==> src/rtl/uart_watch_pkg.sv <==
// Shared constants, FSM state and frame-slot types for the stopwatch-to-UART reporter (watchtotx).
// The optional status prefix is controlled by the WATCHTOTX_STATUS_EN macro in watchtotx.sv.
package uart_watch_pkg;

  localparam logic [7:0] ASCII_ZERO  = 8'h30;
  localparam logic [7:0] ASCII_COLON = 8'h3A;
  localparam logic [7:0] ASCII_DOT   = 8'h2E;
  localparam logic [7:0] ASCII_QMARK = 8'h3F;
  localparam logic [7:0] ASCII_CR    = 8'h0D;
  localparam logic [7:0] ASCII_LF    = 8'h0A;
  localparam logic [7:0] ASCII_G     = 8'h47;
  localparam logic [7:0] ASCII_P     = 8'h50;
  localparam logic [7:0] ASCII_U     = 8'h55;
  localparam logic [7:0] ASCII_D     = 8'h44;

  localparam int STATUS_LEN           = 2;
  localparam int FRAME_LEN_BASE       = 8;
  localparam int FRAME_LEN_EOL        = 10;
  localparam int FRAME_LEN_STATUS     = 10;
  localparam int FRAME_LEN_STATUS_EOL = 12;

  typedef enum logic [1:0] {
    ST_IDLE,
    ST_SEND,
    ST_DONE
  } state_e;

  // Slot numbering follows the body byte order so an unprefixed index maps straight onto it.
  typedef enum logic [3:0] {
    SLOT_MIN_T = 4'd0,
    SLOT_MIN_U = 4'd1,
    SLOT_COLON = 4'd2,
    SLOT_SEC_T = 4'd3,
    SLOT_SEC_U = 4'd4,
    SLOT_DOT   = 4'd5,
    SLOT_CS_T  = 4'd6,
    SLOT_CS_U  = 4'd7,
    SLOT_CR    = 4'd8,
    SLOT_LF    = 4'd9,
    SLOT_RUN   = 4'd10,
    SLOT_DIR   = 4'd11
  } slot_e;

  typedef struct packed {
    logic [3:0] min_t;
    logic [3:0] min_u;
    logic [3:0] sec_t;
    logic [3:0] sec_u;
    logic [3:0] cs_t;
    logic [3:0] cs_u;
  } watch_time_t;

  function automatic int frame_len(input bit status_en, input bit eol_en);
    if (status_en) return eol_en ? FRAME_LEN_STATUS_EOL : FRAME_LEN_STATUS;
    return eol_en ? FRAME_LEN_EOL : FRAME_LEN_BASE;
  endfunction

  function automatic logic [7:0] status_char(input logic dir_byte, input logic flag);
    if (dir_byte) return flag ? ASCII_U : ASCII_D;
    return flag ? ASCII_G : ASCII_P;
  endfunction

endpackage

==> src/rtl/bcd_to_ascii.sv <==
// Combinational BCD digit to ASCII character; non-decimal codes become '?'.
module bcd_to_ascii
  import uart_watch_pkg::*;
(
  input  logic [3:0] bcd_i,
  output logic [7:0] ascii_o
);

  always_comb begin
    ascii_o = ASCII_QMARK;
    if (bcd_i <= 4'd9) begin
      ascii_o = ASCII_ZERO + {4'h0, bcd_i};
    end
  end

endmodule

==> src/rtl/watchtotx.sv <==
// Stopwatch-to-UART reporter: snapshots the time on req and streams "MM:SS.CC[CR LF]" byte by byte.
// Define WATCHTOTX_STATUS_EN to prepend a run/pause and up/down status prefix to every frame.
module watchtotx
  import uart_watch_pkg::*;
#(
  parameter int FRAME_EOL = 1
) (
  input  logic       clk,
  input  logic       rst_n,
  input  logic       req,
  input  logic [3:0] min_t,
  input  logic [3:0] min_u,
  input  logic [3:0] sec_t,
  input  logic [3:0] sec_u,
  input  logic [3:0] cs_t,
  input  logic [3:0] cs_u,
  input  logic       running,
  input  logic       up,
  output logic [7:0] tx_data,
  output logic       tx_valid,
  input  logic       tx_ready,
  output logic       busy,
  output logic       done
);

`ifdef WATCHTOTX_STATUS_EN
  localparam bit STATUS_EN = 1'b1;
`else
  localparam bit STATUS_EN = 1'b0;
`endif
  localparam int         FRAME_LEN = frame_len(STATUS_EN, FRAME_EOL != 0);
  localparam logic [3:0] LAST_IDX  = 4'(FRAME_LEN - 1);

  state_e      state_q, state_d;
  logic [3:0]  idx_q, idx_d;
  watch_time_t snap_q, snap_d;
  logic        load;

  slot_e       slot;
  logic [3:0]  digit_sel;
  logic        use_digit;
  logic [7:0]  lit_byte;
  logic [7:0]  digit_ascii;
  logic [7:0]  frame_byte;

  always_comb begin
    snap_d = snap_q;
    if (load) begin
      snap_d = '{min_t: min_t, min_u: min_u, sec_t: sec_t,
                 sec_u: sec_u, cs_t: cs_t, cs_u: cs_u};
    end
  end

`ifdef WATCHTOTX_STATUS_EN
  logic running_q, up_q;

  always_ff @(posedge clk or negedge rst_n) begin
    if (!rst_n) begin
      running_q <= 1'b0;
      up_q      <= 1'b0;
    end else if (load) begin
      running_q <= running;
      up_q      <= up;
    end
  end

  always_comb begin
    if (idx_q == 4'd0) begin
      slot = SLOT_RUN;
    end else if (idx_q == 4'd1) begin
      slot = SLOT_DIR;
    end else begin
      slot = slot_e'(idx_q - 4'(STATUS_LEN));
    end
  end
`else
  logic unused_status;
  assign unused_status = running ^ up;

  always_comb begin
    slot = slot_e'(idx_q);
  end
`endif

  // Only one digit is on the wire at a time, so a single converter sits behind the digit mux.
  always_comb begin
    digit_sel = 4'h0;
    use_digit = 1'b0;
    lit_byte  = 8'h00;
    case (slot)
      SLOT_MIN_T: begin digit_sel = snap_q.min_t; use_digit = 1'b1; end
      SLOT_MIN_U: begin digit_sel = snap_q.min_u; use_digit = 1'b1; end
      SLOT_SEC_T: begin digit_sel = snap_q.sec_t; use_digit = 1'b1; end
      SLOT_SEC_U: begin digit_sel = snap_q.sec_u; use_digit = 1'b1; end
      SLOT_CS_T:  begin digit_sel = snap_q.cs_t;  use_digit = 1'b1; end
      SLOT_CS_U:  begin digit_sel = snap_q.cs_u;  use_digit = 1'b1; end
      SLOT_COLON: lit_byte = ASCII_COLON;
      SLOT_DOT:   lit_byte = ASCII_DOT;
      SLOT_CR:    lit_byte = ASCII_CR;
      SLOT_LF:    lit_byte = ASCII_LF;
`ifdef WATCHTOTX_STATUS_EN
      SLOT_RUN:   lit_byte = status_char(1'b0, running_q);
      SLOT_DIR:   lit_byte = status_char(1'b1, up_q);
`endif
      default:    lit_byte = 8'h00;
    endcase
  end

  bcd_to_ascii u_bcd_to_ascii (
    .bcd_i   (digit_sel),
    .ascii_o (digit_ascii)
  );

  assign frame_byte = use_digit ? digit_ascii : lit_byte;

  always_comb begin
    state_d  = state_q;
    idx_d    = idx_q;
    load     = 1'b0;
    tx_valid = 1'b0;
    tx_data  = 8'h00;
    busy     = 1'b0;
    done     = 1'b0;
    case (state_q)
      ST_IDLE: begin
        if (req) begin
          state_d = ST_SEND;
          idx_d   = 4'd0;
          load    = 1'b1;
        end
      end
      ST_SEND: begin
        tx_valid = 1'b1;
        tx_data  = frame_byte;
        busy     = 1'b1;
        if (tx_ready) begin
          if (idx_q == LAST_IDX) begin
            state_d = ST_DONE;
            idx_d   = 4'd0;
          end else begin
            idx_d = idx_q + 4'd1;
          end
        end
      end
      ST_DONE: begin
        done    = 1'b1;
        state_d = ST_IDLE;
      end
      default: begin
        state_d = ST_IDLE;
        idx_d   = 4'd0;
      end
    endcase
  end

  always_ff @(posedge clk or negedge rst_n) begin
    if (!rst_n) begin
      state_q <= ST_IDLE;
      idx_q   <= 4'd0;
      snap_q  <= '0;
    end else begin
      state_q <= state_d;
      idx_q   <= idx_d;
      snap_q  <= snap_d;
    end
  end

endmodule

==> config.mk <==
export PLATFORM = asap7
export DESIGN_NAME = watchtotx
export DESIGN_NICKNAME = d
export VERILOG_FILES = /design/src/rtl/uart_watch_pkg.sv /design/src/rtl/bcd_to_ascii.sv /design/src/rtl/watchtotx.sv
export SDC_FILE = /design/constraint.sdc
export NUM_CORES = 1
export LEC_CHECK = 0
export ABC_AREA = 1
export BUFFER_PORTS_ARGS = -buffer_cell BUFx4_ASAP7_75t_R
export CORE_ASPECT_RATIO = 1.1
export CORE_UTILIZATION = 25
export CORNER = TC
export DETAILED_ROUTE_END_ITERATION = 8
export GPL_ROUTABILITY_DRIVEN = 0
export SYNTH_ARGS = -nofsm -noshare
export SYNTH_HDL_FRONTEND = slang
export SYNTH_SLANG_ARGS = --single-unit
==> constraint.sdc <==
# times in ps, capacitances in fF
create_clock -name clk -period 380 [get_ports clk]
set_input_delay 19 -clock clk [delete_from_list [all_inputs] [get_ports clk]]
set_output_delay 19 -clock clk [all_outputs]
set_load 1 [all_outputs]
# After elaboration in Yosys (flattened, before gate mapping)
# Index checks and enable logic that the tools add are counted.
[totals]
reg_bits = 30
input_bits = 30
out_inout_bits = 11
wordCells = 49
[op_classes]
addsub = 2
order_cmp = 1
eq_ne = 14
n_mux = 18
bitwise_logic = 1
n_reduce_logical = 5
[op_table]
columns = ["cell", "count"]
rows = [
  ["two-way mux 8 bit", 3],
  ["case mux 4 bit (6 select lines)", 1],
  ["case mux 6 bit (4 select lines)", 1],
  ["equality test 4 x 3 -> 1 bit, second input constant", 4],
  ["two-way mux 4 bit", 3],
  ["case mux 4 bit (3 select lines)", 1],
  ["equality test 4 x 2 -> 1 bit, second input constant", 2],
  ["equality test 4 bit, second input constant", 2],
  ["adder 6 x 4 -> 7 bit, first input constant", 1],
  ["two-way mux 2 bit", 3],
  ["!= test 2 bit, second input constant", 3],
  ["AND reduction 3 bit", 2],
  ["OR reduction 6 bit", 1],
  ["two-way mux 1 bit", 5],
  ["adder 4 x 1 -> 4 bit, second input constant", 1],
  ["equality test 4 x 1 -> 1 bit, second input constant", 1],
  ["less-or-equal comparator 4 bit, second input constant", 1],
  ["zero test 4 bit", 1],
  ["case mux 2 bit (2 select lines)", 1],
  ["equality test 2 x 1 -> 1 bit, second input constant", 1],
  ["equality test 2 bit, second input constant", 1],
  ["zero test 2 bit", 1],
  ["NOT 1 bit", 1],
]

# Longest topological paths before layout
# Gate-level depths: netlist of the first run.
[depth]
word_depth = 6
depth_mapped = 8
depth_no_buf = 7

# Cells and area by module
# Synthesis of the first run repeated with hierarchy kept, for this count alone.
[hier_totals]
hier_cells = 217
hier_area_um2 = 31.741
[by_module_without_submodules]
columns = ["mod", "n_inst", "cells_per_inst", "area_per_inst_um2", "seq_area_each_um2"]
rows = [
  ["watchtotx", 1, 203, 30.618, 11.372],
  ["bcd_to_ascii", 1, 14, 1.123, 0.000],
]

# Worst setup path after synthesis of the first run
# No wires, ideal clock.
[synth_path]
path_type = "reg2out"
startpoint = "register idx_q[2]"
endpoint = "output tx_data[0]"
arrival_ps = 232.4
required_ps = 361.0
path_slack_ps = 128.6
stages_incl_launch_ff = 9
path_buffers = 1
cell_sequence = "DFFASRHQNx1 > INVx3 > NAND2x2 > BUFx6f > NOR3x1 > NOR2x2 > NAND3x2 > OAI21x1 > AOI21x1"
[synth_between]
elab_chain_len = 6
word_cells_on_any_way = 19
cone_classes = "1 x add/sub; 1 x order compare; 9 x eq/ne; 6 x mux; 2 x reduce/logical"
[synth_lines]
columns = ["item", "line_no", "text"]
rows = [
  ["start, declared", "watchtotx.sv:35", "logic [3:0] idx_q, idx_d;"],
  ["start signal, assigned", "watchtotx.sv:163", "idx_q <= idx_d;"],
  ["equality test 4 x 3 -> 1 bit (tied with other cells)", "watchtotx.sv:90", "case (slot)"],
  ["case mux 4 bit (6 select lines)", "watchtotx.sv:90", ""],
  ["adder 6 x 4 -> 7 bit or less-or-equal comparator 4 bit (tied branches)", "bcd_to_ascii.sv:12, bcd_to_ascii.sv:11", ""],
  ["two-way mux 8 bit", "bcd_to_ascii.sv:11", "if (bcd_i <= 4'd9) begin"],
  ["two-way mux 8 bit (*)", "watchtotx.sv:114", "assign frame_byte = use_digit ? digit_ascii : lit_byte;"],
  ["two-way mux 8 bit (*)", "watchtotx.sv:124", "case (state_q)"],
  ["end, declared", "watchtotx.sv:19", "output logic [7:0] tx_data,"],
]
# Mark *: on every way between the ends. The rest lies on a longest branch, timed or not.

# Worst setup path in the final report of the first run
[layout_path]
startpoint = "register idx_q[3]"
endpoint = "output tx_data[0]"
# The elaborated chain is that of the path after synthesis.

==> results of run 1 <==
## cell families (layout without fill, tap and decap cells)
logic type	after synthesis	count (layout)	synth area share
DFF	30	30	0.408
buffers and inverters	23	84	0.0743
xor gates and xnor gates	1	1	0.00576
and+or+nand+nor	89	89	0.365
AOI/OAI and AO/OA	40	40	0.143
other	2	32	0.00314
## power groups by stage
| stage | combinational, mW | clock (mW) | sequential [mW] |
|---|---|---|---|
| after floorplan | 0.260 | 0 | 0.191 |
| after global placement | 0.301 | 0 | 0.201 |
| after detailed placement | 0.303 | 0 | 0.201 |
| after CTS | 0.308 | 0.0835 | 0.198 |
| after global routing | 0.324 | 0.0860 | 0.201 |
| final | 0.309 | 0.0818 | 0.198 |
## cells in the final DEF (no fill, tap or decap), types with 3 or more instances in the layout
cell type    count
NOR2x2           4
BUFx2           26
AO21x1          26
INVx1            5
NOR2x1          37
INVx3            3
DFFASRHQNx1     30
NAND3x1          4
NAND2x1          5
OR3x1           12
AOI21x1          6
TIEHIx1         30
NAND2x2          5
BUFx8            3
NOR3x1          16
OAI21x1          4
BUFx4           41
## flip-flops by register name, summed over array words and instances, names as in the netlist
register,count
snap_q,24
state_q,2
idx_q,4
## how the worst min path moves through the flow
stage	cells after the start	startpoint	endpoint
6_report	3	min_t[2]	snap_q[22]
2_1_floorplan	0	rst_n	idx_q[0]
4_1_cts	3	min_t[2]	snap_q[22]
5_1_grt	3	min_t[2]	snap_q[22]
3_5_place_dp	1	rst_n	snap_q[15]
3_3_place_gp	1	rst_n	snap_q[19]
## critical path: stages, from the launching register on
cell	delay (ps)
DFFASRHQNx1	94
NAND2x2	62
NOR3x1	30
NOR2x1	18
NAND3x1	17
OAI21x1	25
AOI21x1	15
BUFx4	28
## area by class of cell
class                           instances  area (µm²)
Clock buffer                            8        1.04
Fill cell                             544        70.8
Inverter                               10       0.642
Multi-Input combinational cell        130        14.3
Sequential cell                        30        11.4
Tap cell                               80        2.33
Tie cell                               32        1.40
Timing Repair Buffer                   66        6.04
## per-layer routing
layer,wire length [µm],track usage,vias up
M7,0,0,-
M6,0,0,0
M5,23,0.0212,0
M4,42,0.0160,26
M3,242,0.0833,77
M2,204,0.0933,1019
M1,-,-,754
## repair_timing
item | 4_1_cts | 5_1_grt
endpoints found under the setup margin | 0 | 3
hold buffers | 26 | 0
hold endpoints to repair | 54 | 0
setup buffers | 0 | 2
==> qor.yml, run 1 <==
p_switching_mw: 0.243
fin_skew_ps: 2.98
dr.pass1.iters: 2
p_leak_nw: 24.9
dp_cells: 320
postPlaceCellArea_um2: 34.0
cts_root_buffer: "BUFx4"
max-slew-margin-rel: 0.579
p_int_mw: 0.346
power.density_nw_per_um2: 15800
dp_hpwl_um: 385
dieHeight_um: 13.1
wl_per_cell_um: 1.44
worst_ir_drop_vdd_mv: 4.92
worst_pin_slew_ps: 135
grt_start_max_net_pins: 31
cts_sinks: 30
cts_tree: "done"
period_needed_ps: 366
r2r-end: "snap_q[18]"
drt.antenna.violating_nets: 0
fin_total_pwr_mw: 0.588
ys_types: 27
overflow: 0
yosys_warnings: 1
rsz0062_at_grt: "false"
io_buffers: 36
holdWs_ps: 7.97
grt_pass1_wl_um: 869
end_kind: "output pin"
clock_latency_ps: 54
initial_utilization: 0.258
core_area_um2: 108
crit_required_ps: 361
area_growth_syn_to_layout_pct: 33.3
final_cells: 356
synthesis.area_um2: 27.8
htreeDepth: 2
seqPwrFrac: 0.336
synth_seq_area_share: 0.408
viasPerCell: 5.27
reg2reg_from: "state_q[1]"
synthTopCellsByArea: "DFFASRHQNx1, NOR2x1, NOR3x1"
ys_ff_latch: 30
fp.dieArea_um2: 158
rows: 40
drive_gt1_frac: 0.341
crit_path_start_kind: "flip-flop"
drt_first_iter_violations: 54
startpoint: "idx_q[3]"
synthCells: 185
pwr-share-clk: 0.139
final-hold-violation-count: 0
crit_type: "flip-flop to output pin"
vias: 1876
synth_top_area_frac: 0.408
die_x_um: 12.1
hold_class: "input pin to flip-flop"
setup_slack_ps: 13.6
num_antenna_cells: 0
cts_buffer_depth: 2
worstSetupEndpoint: "tx_data[0]"
ff2ff_setup_slack_ps: 117
synthTopCellsByCount: "NOR2x1, DFFASRHQNx1, AO21x1"
swShare: 0.413
grt_pass1_vias: 1923
combinationalPowerShare: 0.525
fin_crit_sh: 0.964
track_usage: 0.0435
cts_buffers: 5
maxSlewViolCount: 0
pre_cts_slack_ps: 66.1
cts.repair.resized: 0
final_area_um2: 37.1
yosysMostFrequentCell: "NOR2x1"
path_clk_slew_ps: 19
yosys_most_used_dff: "DFFASRHQNx1"
fin_util: 0.344
r2r_cells: 4
async_flop_share: 1.00
drcViolationCount: 0
synth_area_leader_cell: "DFFASRHQNx1"
fin_tns_setup_ps: 0
syn_avg_cell_area_um2: 0.151
status: "finished clean"
setup_viol_count_final: 0
max_freq_ghz: 2.73
maxCapViolations: 0
ios: 41
worstPathArrival_ps: 347
critPathMaxFanout: 12
wl_um: 513
final_nets: 305
Power figures use the tool's default switching activity.
==> run 2, diff against run 1 <==
- CORE_UTILIZATION: 25 -> 36
==> run 2 against run 1 <==
Net effect:
- critical path depth unchanged
- largest power group unchanged
- first-iteration DRC count down 52%
- cell area down 1.5%
- power down 2.4%
- highest routed layer unchanged
==> qor.yml, run 2 (same netlist as run 1, synthesis figures left out) <==
crit_type: "flip-flop to output pin"
crit_slowest_cell: "DFFASRHQNx1"
track_usage: 0.0551  # +0.0116
setup_viol_count_final: 0  # unchanged
critPathMaxStageDelay_ps: 97  # +3 ps
largest_register: "snap_q"
drcViolationCount: 0  # unchanged
r2r_cells: 4  # unchanged
worstPathArrival_ps: 342  # -5 ps
cts_root_buffer: "BUFx2"
final_common_cell: "NOR2x1"
dp_cells: 305  # -4.7%
wl_um: 489  # -4.7%
cp_top_family: "simple AND/OR/NAND/NOR gates"
clock_latency_ps: 50  # -4 ps
cts_tree: "done"
num_antenna_cells: 0  # unchanged
period_needed_ps: 361  # -4.94 ps
fin_crit_sh: 0.951  # -0.0130
max_freq_ghz: 2.77  # +1.4%
rows: 33  # -18%
fin_skew_ps: 3.62  # +0.635 ps
p_leak_nw: 24.7  # -0.88%
final-hold-violation-count: 0  # unchanged
crit_path_start_kind: "flip-flop"
grt_pass1_wl_um: 809  # -6.9%
io_buffers: 36  # unchanged
initial_utilization: 0.376  # +0.118
power.density_nw_per_um2: 15700  # -0.95%
fill_cells: 404  # -26%
fp.dieArea_um2: 117  # -26%
cts_sinks: 30  # unchanged
final_nets: 305  # unchanged
final_cells: 342  # -3.9%
critPathMaxFanout: 6  # -6
cts_buffer_depth: 2  # unchanged
dr.pass1.iters: 2  # unchanged
worst_pin_slew_ps: 172  # +37.4 ps
top_regs: "snap_q (24), idx_q (4), state_q (2)"
crit_required_ps: 361  # about the same
largest_reg_flops: 24  # unchanged
wl_m3_um: 231  # -4.5%
crit_chain: "NAND2x1 > NOR3x1 > NOR2x1 > NAND3x1 > OAI21x1 > AOI21x1 > BUFx4"
overflow: 0  # unchanged
core_area_um2: 74.1  # -31%
whs_path_depth: 3  # unchanged
area_growth_syn_to_layout_pct: 31.4
wl_per_cell_um: 1.43  # -0.78%
route.m4.wl_um: 29  # -31%
fin_total_pwr_mw: 0.574  # -2.4%
ios: 41  # unchanged
max-slew-margin-rel: 0.462  # -0.117
hold_class: "input pin to flip-flop"
drive_gt1_frac: 0.341  # unchanged
layout_common_cells: "NOR2x1, BUFx4, BUFx2"
dieHeight_um: 11.2  # -14%
grt_start_max_net_pins: 50  # +61%
end_kind: "output pin"
fin_tns_setup_ps: 0  # unchanged
dp_hpwl_um: 345  # -10%
path_clk_slew_ps: 32  # +12 ps
vias: 1833  # -2.3%
cts_buffers: 5  # unchanged
maxCapViolations: 0  # unchanged
rsz0062_at_grt: "false"
die_x_um: 10.4  # -14%
cp.depth: 7  # unchanged
cp.buffers_inverters: 1  # unchanged
status: "finished clean"
worst_ir_drop_vdd_mv: 3.69  # -25%
grt_pass1_vias: 1827  # -5.0%
drt_first_iter_violations: 26  # -52%
m2Wirelength_um: 201  # -1.5%
maxSlewViolCount: 0  # unchanged
viasPerCell: 5.36  # +1.7%
drt.antenna.violating_nets: 0  # unchanged
htreeDepth: 2  # unchanged
-- run 2: report_power, final --
group	internal, mW	switching (mW)	leakage, nW	total, mW
sequential	0.150	0.0470	5.04	0.197
combinational	0.145	0.164	18.6	0.308
clock	0.0344	0.0338	0.989	0.0682
-- run 2: repair_timing --
action | CTS | global route
hold buffers | 26 | 0
setup endpoints to repair | 0 | 4
endpoints found under the hold margin | 54 | 0
setup buffers | 0 | 2
resized for setup | 0 | 1
-- run 2: cell type report --
| type | instances | area [µm²] | area share |
|---|---|---|---|
| multi-input cells | 131 | 14.5 | 0.395 |
| repair buffers | 65 | 5.95 | 0.163 |
| tie cells | 32 | 1.40 | 0.0383 |
| well taps | 66 | 1.92 | 0.0526 |
| clock buffers | 7 | 0.744 | 0.0203 |
| inverters | 10 | 0.642 | 0.0175 |
| clock inverters | 1 | 0.0875 | 0.00239 |
| flip-flops and latches | 30 | 11.4 | 0.311 |
-- run 2: worst reg2reg max path, stage delays in order (launching register included) --
cell	delay (ps)
DFFASRHQNx1	79
AND3x1	33
BUFx3	60
NOR2x1	55
AO21x1	27
-- run 2: stage by stage --
step | area, µm² | setup slack, ps | hold WS (ps) | utilization
floorplan | 29.2 | 129 | -2.16 | -
finish | 36.6 | 18.6 | 6.58 | 0.494
global placement | 33.4 | 67.6 | 36.2 | 0.451
CTS | 36.1 | 4.20 | 4.15 | 0.488
detailed placement | 33.4 | 66.4 | 37.2 | 0.451
global route | 36.6 | 1.58 | 1.95 | 0.494
-- run 2: metal layers --
layer / vias to the layer above / part of all wire / track usage
M5: 0 / 0.055 / 0.0278
M6: 0 / 0 / 0
M4: 24 / 0.059 / 0.0192
M1: 755 / - / -
M3: 69 / 0.47 / 0.106
M2: 985 / 0.41 / 0.118
M7: - / 0 / 0
-- run 2: path summary, 6_finish.rpt --
| kind | start | end | slack [ps] |
|---|---|---|---|
| min | min_u[2] | snap_q[18] | 7 |
| max | idx_q[0] | tx_data[2] | 19 |
| max reg2reg | state_q[1] | snap_q[2] | 123 |
| min reg2reg | snap_q[16] | snap_q[16] | 76 |
| max in group asynchronous | rst_n | idx_q[3] | 326 |
| min in group asynchronous | rst_n | snap_q[8] | 22 |
==> run 3, diff against run 2 <==
- MAX_ROUTING_LAYER: unset -> M5
==> run 3 against run 2 <==
Net effect:
- core utilization down 0.20 points
- setup slack better by 1.9 ps
- clock-buffer cell count unchanged
- largest power group unchanged
==> qor.yml, run 3 (same netlist as run 1, synthesis figures left out) <==
area_growth_syn_to_layout_pct: 30.8
final_nets: 304  # -0.33%
holdWs_ps: 6.44  # -0.141 ps
grt_pass1_wl_um: 819  # +1.2%
htreeDepth: 2  # unchanged
max-slew-margin-rel: 0.502  # +0.0399
wl_um: 474  # -3.1%
power.density_nw_per_um2: 15700  # about the same
p_leak_nw: 24.5  # -0.70%
drt_first_iter_violations: 36  # +38%
fin_skew_ps: 3.63  # +0.0104 ps
dr.pass1.iters: 3  # +1
vias: 1816  # -0.93%
grt_start_max_net_pins: 50  # unchanged
crit_required_ps: 361  # about the same
worst_pin_slew_ps: 159  # -12.8 ps
rsz0062_at_grt: "false"
largest_register: "snap_q"
final_area_um2: 36.4  # -0.40%
drt.antenna.violating_nets: 0  # unchanged
wl_m3_um: 230  # -0.43%
cts.repair.resized: 0  # unchanged
core_area_um2: 74.1  # unchanged
maxCapViolations: 0  # unchanged
cts_buffers: 5  # unchanged
worstPathArrival_ps: 341  # -2 ps
fin_crit_sh: 0.946  # -0.00493
drcViolationCount: 0  # unchanged
viasPerCell: 5.33  # -0.64%
initial_utilization: 0.376  # unchanged
drive_gt1_frac: 0.338  # -0.00240
cts_sinks: 30  # unchanged
io_buffers: 36  # unchanged
die_x_um: 10.4  # unchanged
num_antenna_cells: 0  # unchanged
track_usage: 0.0720  # +0.0169
ios: 41  # unchanged
status: "finished clean"
path_clk_slew_ps: 32  # about the same
dp_hpwl_um: 348  # +0.78%
crit_path_start_kind: "flip-flop"
dieHeight_um: 11.2  # unchanged
maxSlewViolCount: 0  # unchanged
max_freq_ghz: 2.78  # +0.52%
final-hold-violation-count: 0  # unchanged
cts_buffer_depth: 2  # unchanged
route.m4.wl_um: 22  # -24%
maxUsedRoutingLayer: "M5"
m2Wirelength_um: 199  # -1.0%
grt_pass1_vias: 1832  # +0.27%
clock_latency_ps: 50  # about the same
fp.dieArea_um2: 117  # unchanged
final_common_cell: "NOR2x1"
fin_tns_setup_ps: 0  # unchanged
fin_util: 0.492  # -0.00197
critPathMaxFanout: 6  # unchanged
overflow: 0  # unchanged
cts_root_buffer: "BUFx2"
period_needed_ps: 360  # -1.87 ps
hold_class: "input pin to flip-flop"
cts_tree: "done"
top_regs: "snap_q (24), idx_q (4), state_q (2)"
wl_per_cell_um: 1.39  # -2.8%
layout_common_cells: "NOR2x1, BUFx4, BUFx2"
end_kind: "output pin"
setup_viol_count_final: 0  # unchanged
rows: 33  # unchanged
postPlaceCellArea_um2: 33.4  # unchanged
worst_ir_drop_vdd_mv: 3.74  # +1.4%
largest_reg_flops: 24  # unchanged
crit_type: "flip-flop to output pin"
==> run 3: report_power, final <==
| part | leakage [nW] | switching [mW] | internal (mW) |
|---|---|---|---|
| clock network | 0.989 | 0.0339 | 0.0343 |
| logic | 18.5 | 0.161 | 0.144 |
| registers | 5.04 | 0.0475 | 0.150 |
| total | 24.5 | 0.243 | 0.329 |
==> run 3: routing by layer <==
layer	vias up	global-route usage
M1	752	-
M2	969	0.120
M3	73	0.111
M4	22	0.0147
M5	0	0.0242
M6	0	-
M7	-	-
==> run 3: final timing paths <==
path	start	to	slack, ps	cells past startpoint
worst max register to register	state_q[1]	snap_q[2]	125	4
worst min register to register	snap_q[16]	snap_q[16]	76	2
worst min-delay path	min_u[2]	snap_q[18]	6	3
worst max-delay path	idx_q[0]	tx_data[1]	20	7
max in group asynchronous	rst_n	snap_q[2]	326	3
min in group asynchronous	rst_n	snap_q[8]	21	3
==> run 3: worst max-delay path, cell delays in order (launching register included) <==
cell,delay [ps]
DFFASRHQNx1,96
NAND2x1,60
NOR3x1,29
NOR2x1,19
NAND3x1,16
OAI21x1,24
AOI21x1,15
BUFx4,28
==> run 3: area by class of cell <==
class	count	area [µm²]
fillers	423	37.7
flip-flops and latches	30	11.4
well taps	66	1.92
tie cells	32	1.40
clock inverters	1	0.0875
multi-input cells	130	14.3
clock buffers	7	0.744
inverters	10	0.642
repair buffers	65	5.95
==> run 3: metrics by stage <==
step,total power [mW],std cells,worst slack [ps]
2_1_floorplan,0.451,215,129
3_3_place_gp,0.498,305,67.5
3_5_place_dp,0.500,305,65.0
4_1_cts,0.572,339,2.25
5_1_grt,0.595,341,2.00
6_report,0.571,341,20.4
==> run 3: what timing repair did <==
item / 4_1_cts / 5_1_grt
endpoints found under the hold margin: 54 / 0
hold buffers: 26 / 0
setup buffers: 0 / 2
endpoints found under the setup margin: 0 / 4
